==> config.mk <==
export PLATFORM = asap7
export DESIGN_NAME = neuron_accumulator_flat
export DESIGN_NICKNAME = d
export VERILOG_FILES = /design/src/rtl/neuron_accumulator_if.sv /design/src/rtl/neuron_accumulator.sv /design/src/flat_wrapper.sv
export SDC_FILE = /design/constraint.sdc
export NUM_CORES = 1
export LEC_CHECK = 0
export ABC_AREA = 1
export BUFFER_PORTS_ARGS = -buffer_cell BUFx2_ASAP7_75t_R
export CORE_AREA = 2 2 12.2 12.4
export CORNER = WC
export CTS_BUF_LIST = BUFx8_ASAP7_75t_R
export DETAILED_ROUTE_END_ITERATION = 12
export DIE_AREA = 0 0 14.2 14.4
export PLACE_DENSITY = 0.72
export SLEW_MARGIN = 20
export SYNTH_ARGS = -nofsm -noshare
export SYNTH_HDL_FRONTEND = slang
export SYNTH_SLANG_ARGS = --single-unit
==> constraint.sdc <==
# times in ps, capacitances in fF
create_clock -name iCLK -period 510 [get_ports iCLK]
set_input_delay 51 -clock iCLK [delete_from_list [all_inputs] [get_ports iCLK]]
set_output_delay 51 -clock iCLK [all_outputs]
set_load 2 [all_outputs]
==> src/rtl/neuron_accumulator_if.sv <==
// neuron_accumulator_if: product beats in, group sums out, flush/busy side signals.
// The bias lane exists only when NEURON_ACCUM_BIAS_EN is defined.
interface neuron_accumulator_if #(
   parameter int NC = 4,
   parameter int WF = 4,
   parameter int WA = 6
);
   logic prod_valid, prod_ready, flush, acc_valid, acc_ready, busy;
   logic [NC*WF-1:0] prod_data;
   logic [NC*WA-1:0] acc_data;
`ifdef NEURON_ACCUM_BIAS_EN
   logic [NC*WF-1:0] bias;
`endif
   modport master (
      output prod_valid, prod_data, flush, acc_ready,
`ifdef NEURON_ACCUM_BIAS_EN
      output bias,
`endif
      input prod_ready, acc_valid, acc_data, busy
   );
   modport slave (
      input prod_valid, prod_data, flush, acc_ready,
`ifdef NEURON_ACCUM_BIAS_EN
      input bias,
`endif
      output prod_ready, acc_valid, acc_data, busy
   );
endinterface

==> src/rtl/neuron_accumulator.sv <==
// neuron_accumulator: sums NP signed product beats per channel and hands each group sum downstream.
// Optional per-channel bias with output saturation when NEURON_ACCUM_BIAS_EN is defined.
module neuron_accumulator #(
   parameter int NP = 4,
   parameter int NC = 4,
   parameter int WF = 4
) (
   input logic iCLK,
   input logic iRST,
   neuron_accumulator_if.slave bus
);
   localparam int WA = $clog2(NP) + WF;
   localparam int CW = NP > 1 ? $clog2(NP) : 1;
   typedef enum logic {ACCUM, HOLD} state_t;
   state_t state, state_nx;
   logic [CW-1:0] k;
   logic beat, last;
   logic [NC-1:0][WA-1:0] dout;
   always_ff @(posedge iCLK) state <= iRST ? ACCUM : state_nx;
   // a last beat always lands in HOLD, even when it arrives on the draining handshake
   always_comb state_nx = last ? HOLD : (state == HOLD && !bus.acc_ready) ? HOLD : ACCUM;
   always_comb begin
      bus.prod_ready = !bus.flush && (state == ACCUM || bus.acc_ready);
      bus.acc_valid = state == HOLD;
      bus.busy = state == ACCUM && k != '0;
   end
   assign beat = bus.prod_valid && bus.prod_ready;
   assign last = beat && k == CW'(NP - 1);
   assign bus.acc_data = dout;
   always_ff @(posedge iCLK)
      if (iRST || bus.flush) k <= '0;
      else if (beat) k <= last ? '0 : k + 1'b1;
   for (genvar c = 0; c < NC; c++) begin : g_ch
      logic signed [WA:0] acc, base, sum;
      logic [WA-1:0] res, out;
      logic [WF-1:0] p;
      assign p = bus.prod_data[c*WF +: WF];
`ifdef NEURON_ACCUM_BIAS_EN
      localparam logic signed [WA:0] SMAX = (WA + 1)'(2 ** (WA - 1) - 1);
      localparam logic signed [WA:0] SMIN = ~SMAX;
      logic [WF-1:0] b;
      assign b = bus.bias[c*WF +: WF];
      assign base = {{(WA + 1 - WF){b[WF-1]}}, b};
      assign res = sum > SMAX ? SMAX[WA-1:0] : sum < SMIN ? SMIN[WA-1:0] : sum[WA-1:0];
`else
      assign base = '0;
      assign res = sum[WA-1:0];
`endif
      // the first beat of a group restarts from the bias (or zero), discarding the old total
      assign sum = (k == '0 ? base : acc) + {{(WA + 1 - WF){p[WF-1]}}, p};
      assign dout[c] = out;
      always_ff @(posedge iCLK)
         if (iRST) begin
            acc <= '0;
            out <= '0;
         end else if (bus.flush) acc <= '0;
         else if (beat) begin
            acc <= sum;
            if (last) out <= res;
         end
   end
endmodule

==> src/flat_wrapper.sv <==
// flat-port wrapper written by rule: the top's interface ports become plain ports
module neuron_accumulator_flat 
#(
   parameter int NP = 4,
   parameter int NC = 4,
   parameter int WF = 4
)
  (iCLK, iRST, bus_prod_valid, bus_prod_data, bus_flush, bus_acc_ready, bus_prod_ready, bus_acc_valid, bus_acc_data, bus_busy);
  neuron_accumulator_if #(.NC(NC), .WF(WF), .WA(6)) bus_i ();
  input logic iCLK;
  input logic iRST;
  input wire logic [$bits(bus_i.prod_valid)-1:0] bus_prod_valid;
  input wire logic [$bits(bus_i.prod_data)-1:0] bus_prod_data;
  input wire logic [$bits(bus_i.flush)-1:0] bus_flush;
  input wire logic [$bits(bus_i.acc_ready)-1:0] bus_acc_ready;
  output wire logic [$bits(bus_i.prod_ready)-1:0] bus_prod_ready;
  output wire logic [$bits(bus_i.acc_valid)-1:0] bus_acc_valid;
  output wire logic [$bits(bus_i.acc_data)-1:0] bus_acc_data;
  output wire logic [$bits(bus_i.busy)-1:0] bus_busy;
  assign bus_i.prod_valid = bus_prod_valid;
  assign bus_i.prod_data = bus_prod_data;
  assign bus_i.flush = bus_flush;
  assign bus_i.acc_ready = bus_acc_ready;
  assign bus_prod_ready = bus_i.prod_ready;
  assign bus_acc_valid = bus_i.acc_valid;
  assign bus_acc_data = bus_i.acc_data;
  assign bus_busy = bus_i.busy;
  neuron_accumulator #(.NP(NP), .NC(NC), .WF(WF)) u_core (.iCLK(iCLK), .iRST(iRST), .bus(bus_i));
endmodule
==> results.ini, run 1 <==
[critical_path]
required_ps=558
critical_path_class=flop to flop
reg2reg_setup_slack_ps=37
cp-end-kind=flop
reg2reg_depth=9
reg2reg_to=u_core.g_ch[1].out[5]
worstSetupStartpoint=u_core.k[0]
startpoint_type=flop
r2r_start=u_core.k[0]
cp_max_fo=19
critical_path_arrival_ps=521

[sta]
finalCriticalPeriod_ps=473
max_slew_margin_pct=34.2
setup_viol=0
drv_slew=0
final_hold_viol_count=0
fmax_mhz=2110
finClkSkew_ps=4.40
finalSetupTns_ps=0
tightest_slew_ps=210
rsz0062_at_grt=false
fin_crit_sh_pct=92.8

[clock_tree]
clk_latency_ps=71
clkTransAtPathRegs_ps=28
ctsLongestPathBuffers=2
cts_resized=0
cts_tree=built
cts_sinks=51
cts-htree-levels=2
cts_root_buf=BUFx8
cts_inserted_buffers=5
cts_setup_buffers=0
cts_hold_repair.buffers=0

[finish]
antenna_cells=0
multi_input_area_um2=25.6
fin_nets=423
syn2layout_area_growth_pct=10.1
stdcell_area_um2=50.4
drive_above_1_share_pct=32.3
final-seq-area_um2=14.9
n_fill_cell=522

[synth]
synthTopCellsByArea=DFFHQNx1 (32%), AOI21x1 (12%), XOR2x2 (8.1%)
yosys.area.top_type=DFFHQNx1
ys_seq_area_share_pct=32.5
synth_cell_types=30
synth.avg_cell_area_um2=0.126
syn_nets=387
ys_warn_count=1
netlist_instances=362
synth.top_cell.area_share_pct=32.5
ys_seq_elements=51
synth_area_um2=45.8

[placement]
gp_congestion=0.539
numPortBuffers=47
hpwl_um=631
dpl-instance-area_um2=49.2

[grt]
grt_usage_pct=5.00
grt-ovfl-total=0
grt_first_pass_wirelength_um=1360
first_global_vias=2827
grt_max_degree=32

[floorplanning]
core_um2=101
num_rows=37
die_x_um=14.2
die_area_um2=204
ios=48
start_util_pct=45.4
fp.dieH_um=14.4

[worst_hold_path]
hp-class=input pin to flop
worstHoldEndpoint=u_core.bus.acc_valid
min_from=bus_acc_ready
min_path_cells=3

[detailed_routing]
via_per_inst=6.05
wl_m2_um=347
dr_wl_m4_um=66
drt-pass1-iter-count=2
first_iter_violations=67
dr_total_vias=2860
wl_um=819
drc=0
drtAntennaViolNets=0
wl_per_cell_um=1.73
dr_wl_m3_um=371

[pwr]
pwr_density_cell_nw_per_um2=3650
ir_worst_vdd_mv=1.37
p_leak_nw=626

[job]
drv_cap=0

[outcome]
outcome=complete, no violations

[cells in the mapped netlist, drive strengths merged]
master	count
FA	4
OR3	1
XNOR2	6
AND2	7
AOI21	47
AND3	8
OAI21	14
OA21	13
INV	56
OR2	2
BUF	25
DFFHQN	51
AOI211	2
AO21	38
XOR2	24
NAND3	2
OA211	8
NAND2	29
NOR2	25
[cell families (layout without fill, tap and decap cells)]
logic type               after synthesis  in the layout  synth area share, %
AO/OA/AOI/OAI                        122            122                 28.5
XOR/XNOR                              30             30                 10.5
adder cells (fa/ha/maj)                4              4                 1.78
buffers and inverters                 81            118                 11.5
AND/OR/NAND/NOR                       74             74                 15.2
flip-flops                            51             51                 32.5
[critical path, stage by stage (launching register included)]
cell      delay [ps]
DFFHQNx1         108
BUFx3             55
NAND2x2           64
AND2x2            58
NOR2x1            24
NOR2x1            29
NAND2x1           21
OAI21x1           22
XOR2x2            47
AOI21x1           19
[power by group]
group | internal [mW] | switching, mW
registers | 0.0952 | 0.00122
logic | 0.0102 | 0.0135
clock network | 0.0324 | 0.0307
[flip-flops by register name (all words and copies together) (netlist names)]
signal / count
u_core.bus.acc_valid: 1
u_core.g_ch.acc: 24
u_core.g_ch.out: 24
u_core.k: 2
[final cells by class]
| type | instances | share of cell area [%] |
|---|---|---|
| multi-input combinational | 230 | 50.9 |
| sequential | 51 | 29.5 |
| timing repair buffer | 54 | 7.87 |
| inverter | 56 | 5.09 |
| tap | 74 | 4.28 |
| clock buffer | 6 | 2.08 |
| clock inverter | 2 | 0.260 |
[worst max path at each step]
stage,end,slack (ps),cells after the start
2_1_floorplan,u_core.g_ch[1].out[4],70,10
3_3_place_gp,u_core.g_ch[1].out[5],49,9
3_5_place_dp,u_core.g_ch[1].acc[5],38,9
4_1_cts,u_core.g_ch[1].out[5],36,9
5_1_grt,u_core.g_ch[1].out[5],19,9
6_report,u_core.g_ch[1].out[5],37,9
[through the flow]
step | instances | setup WS [ps] | hold WS, ps | utilization, % | total power [mW]
after floorplan | 362 | 70.0 | 76.5 | - | 0.120
after global placement | 465 | 48.5 | 82.8 | 48.8 | 0.124
after detailed placement | 465 | 38.1 | 82.1 | 48.8 | 0.124
after CTS | 473 | 35.7 | 28.0 | 49.9 | 0.184
after global routing | 473 | 19.4 | 26.6 | 49.9 | 0.188
final | 473 | 36.9 | 27.6 | 49.9 | 0.184
[routing by layer]
layer	vias up	part of all wire, %	GRT usage [%]
M6	0	0	0
M1	1210	-	-
M4	26	8.1	2.19
M2	1519	42	11.5
M3	105	45	9.27
M7	-	0	0
M5	0	4.2	1.58
[cells in the final DEF, fill, tap and decap left out, types with 2 or more instances in the layout]
master    synthesis  layout
INVx1            53      53
BUFx2            12      52
DFFHQNx1         51      51
AOI21x1          47      47
AO21x1           38      38
NAND2x1          26      26
NOR2x1           24      24
XOR2x2           23      23
OAI21x1          14      14
OA21x2           13      13
AND3x1            8       8
OA211x2           8       8
AND2x2            6       6
XNOR2x2           6       6
BUFx8             0       6
FAx1              4       4
NAND2x2           3       3
INVx2             1       2
NAND3x1           2       2
AOI211x1          2       2
OR2x2             2       2
BUFx3             3       2
(Power assumes the default switching activity.)
==> run 2, diff against run 1 <==
- CORE_AREA: 2 2 12.2 12.4 -> 2 2 11.8 12.9
- DIE_AREA: 0 0 14.2 14.4 -> 0 0 13.8 14.9
- PLACE_DENSITY: 0.72 -> 0.71
==> run 2 against run 1 <==
Compared with the run above:
- clock power down 4.4%
- critical endpoint unchanged
- final area hardly changed
- sequential share of layout area is essentially flat
- cell count up 0.63%
- register-to-register slack improved by 23 ps
- clock-buffer cell count did not move
- utilization fell by 0.69 points
- die area up 0.56%
- flip-flop and latch count did not move
- largest cell class unchanged
- worst hold slack improved by 4.5 ps
- power down 1.6%
==> results.ini, run 2 (synthesis gave the netlist of run 1 again) <==
[sta]
rsz0062_at_grt=false
drv_slew=0
setup_viol=0
fin_crit_sh_pct=88.2
finalCriticalPeriod_ps=450
finClkSkew_ps=4.33
final_hold_viol_count=0
finalSetupTns_ps=0
max_slew_margin_pct=50.9
fin_ws_ps=60.0
timing.hold.ws_ps=32.0
fmax_mhz=2220
tightest_slew_ps=157

[finish]
stdcell_area_um2=50.4
largestRegisters=u_core.g_ch.acc x24, u_core.g_ch.out x24, u_core.k x2
n_fill_cell=531
syn2layout_area_growth_pct=10.2
final_cell_mix=INVx1 (53), BUFx2 (53), DFFHQNx1 (51)
final_core_util_pct=49.3
final-seq-area_um2=14.9
stdcell_count=476
multi_input_area_um2=25.6
fin_nets=423
drive_above_1_share_pct=32.2
antenna_cells=0

[clock_tree]
cts_setup_buffers=0
cts-htree-levels=2
cts_sinks=51
ctsLongestPathBuffers=2
cts_tree=built
clk_latency_ps=70
cts_root_buf=BUFx8
cts_hold_repair.buffers=0
cts_resized=0
cts_inserted_buffers=5
clkTransAtPathRegs_ps=25

[critical_path]
cpMaxStageDelayCell=DFFHQNx1
cp-end-kind=flop
crit_buf_inv=1
crit_chain=BUFx3 > NAND2x2 > AND2x2 > NOR2x1 > NOR2x1 > NAND2x1 > OAI21x1 > XOR2x2 > AOI21x1
critPathTopFamily=simple AND/OR/NAND/NOR gates
cpMostUsedCell=NOR2x1
startpoint_type=flop
critical_path_arrival_ps=497
critical_path_class=flop to flop
required_ps=557
slowest_delay_ps=76
cp_max_fo=19

[detailed_routing]
wl_per_cell_um=1.67
dr_total_vias=2943
via_per_inst=6.18
wl_um=797
drtAntennaViolNets=0
drt-pass1-iter-count=2
drc=0
first_iter_violations=36

[floorplanning]
num_rows=39
die_area_um2=206
core_um2=102
die_x_um=13.8
fp.dieH_um=14.9
ios=48
start_util_pct=44.7

[placement]
dp_cells=469
hpwl_um=630
gp_congestion=0.566
numPortBuffers=47
pre_cts_slack_ps=57.3
dpl-instance-area_um2=49.3

[outcome]
outcome=complete, no violations

[pwr]
finalPower_mw=0.181
p_leak_nw=624
ir_worst_vdd_mv=1.91
pwr_density_cell_nw_per_um2=3590

[grt]
grt_max_degree=32
grt-ovfl-total=0
first_global_vias=2802
grt_usage_pct=4.81
grt_first_pass_wirelength_um=1340

[job]
drv_cap=0

[worst_hold_path]
hp-class=input pin to flop

## run 2: cell types whose count changed in the layout (fill, tap and decap cells not counted)
cell | before | now
BUFx2 | 52 | 53
BUFx3 | 2 | 1
INVx3 | 1 | 0
## run 2: cell type report
type / instances / share of cell area (%)
flip-flops and latches: 51 / 29.5
clock inverters: 1 / 0.116
inverters: 56 / 5.09
clock buffers: 6 / 2.08
well taps: 78 / 4.51
repair buffers: 54 / 7.84
multi-input cells: 230 / 50.9
## run 2: path summary, 6_finish.rpt
check / slack, ps / from / end / cells past startpoint
worst max-delay path: 60 / u_core.k[0] / u_core.g_ch[1].out[5] / 9
worst min-delay path: 32 / bus_acc_ready / u_core.bus.acc_valid / 3
worst max register to register: 60 / u_core.k[0] / u_core.g_ch[1].out[5] / 9
worst min register to register: 82 / u_core.g_ch[0].acc[1] / u_core.g_ch[0].acc[1] / 1
## run 2: worst min-delay path, stage by stage
cell and delay (ps):
BUFx2 23, NOR2x1 13, OA21x2 34
## run 2: report_power, final
group          switching (mW)  internal, mW  leakage [nW]
combinational          0.0136        0.0101           473
clock                  0.0285        0.0317          20.5
sequential            0.00110        0.0952           130
total                  0.0432         0.137           624
## run 2: metal layers
layer  global-route usage (%)  vias up  routed length, um
M7                          0        -                  0
M6                          0        0                  0
M5                       1.44        0                 34
M4                       1.96       29                 66
M3                       9.22      133                368
M2                       10.9     1572                327
M1                          -     1209                  -
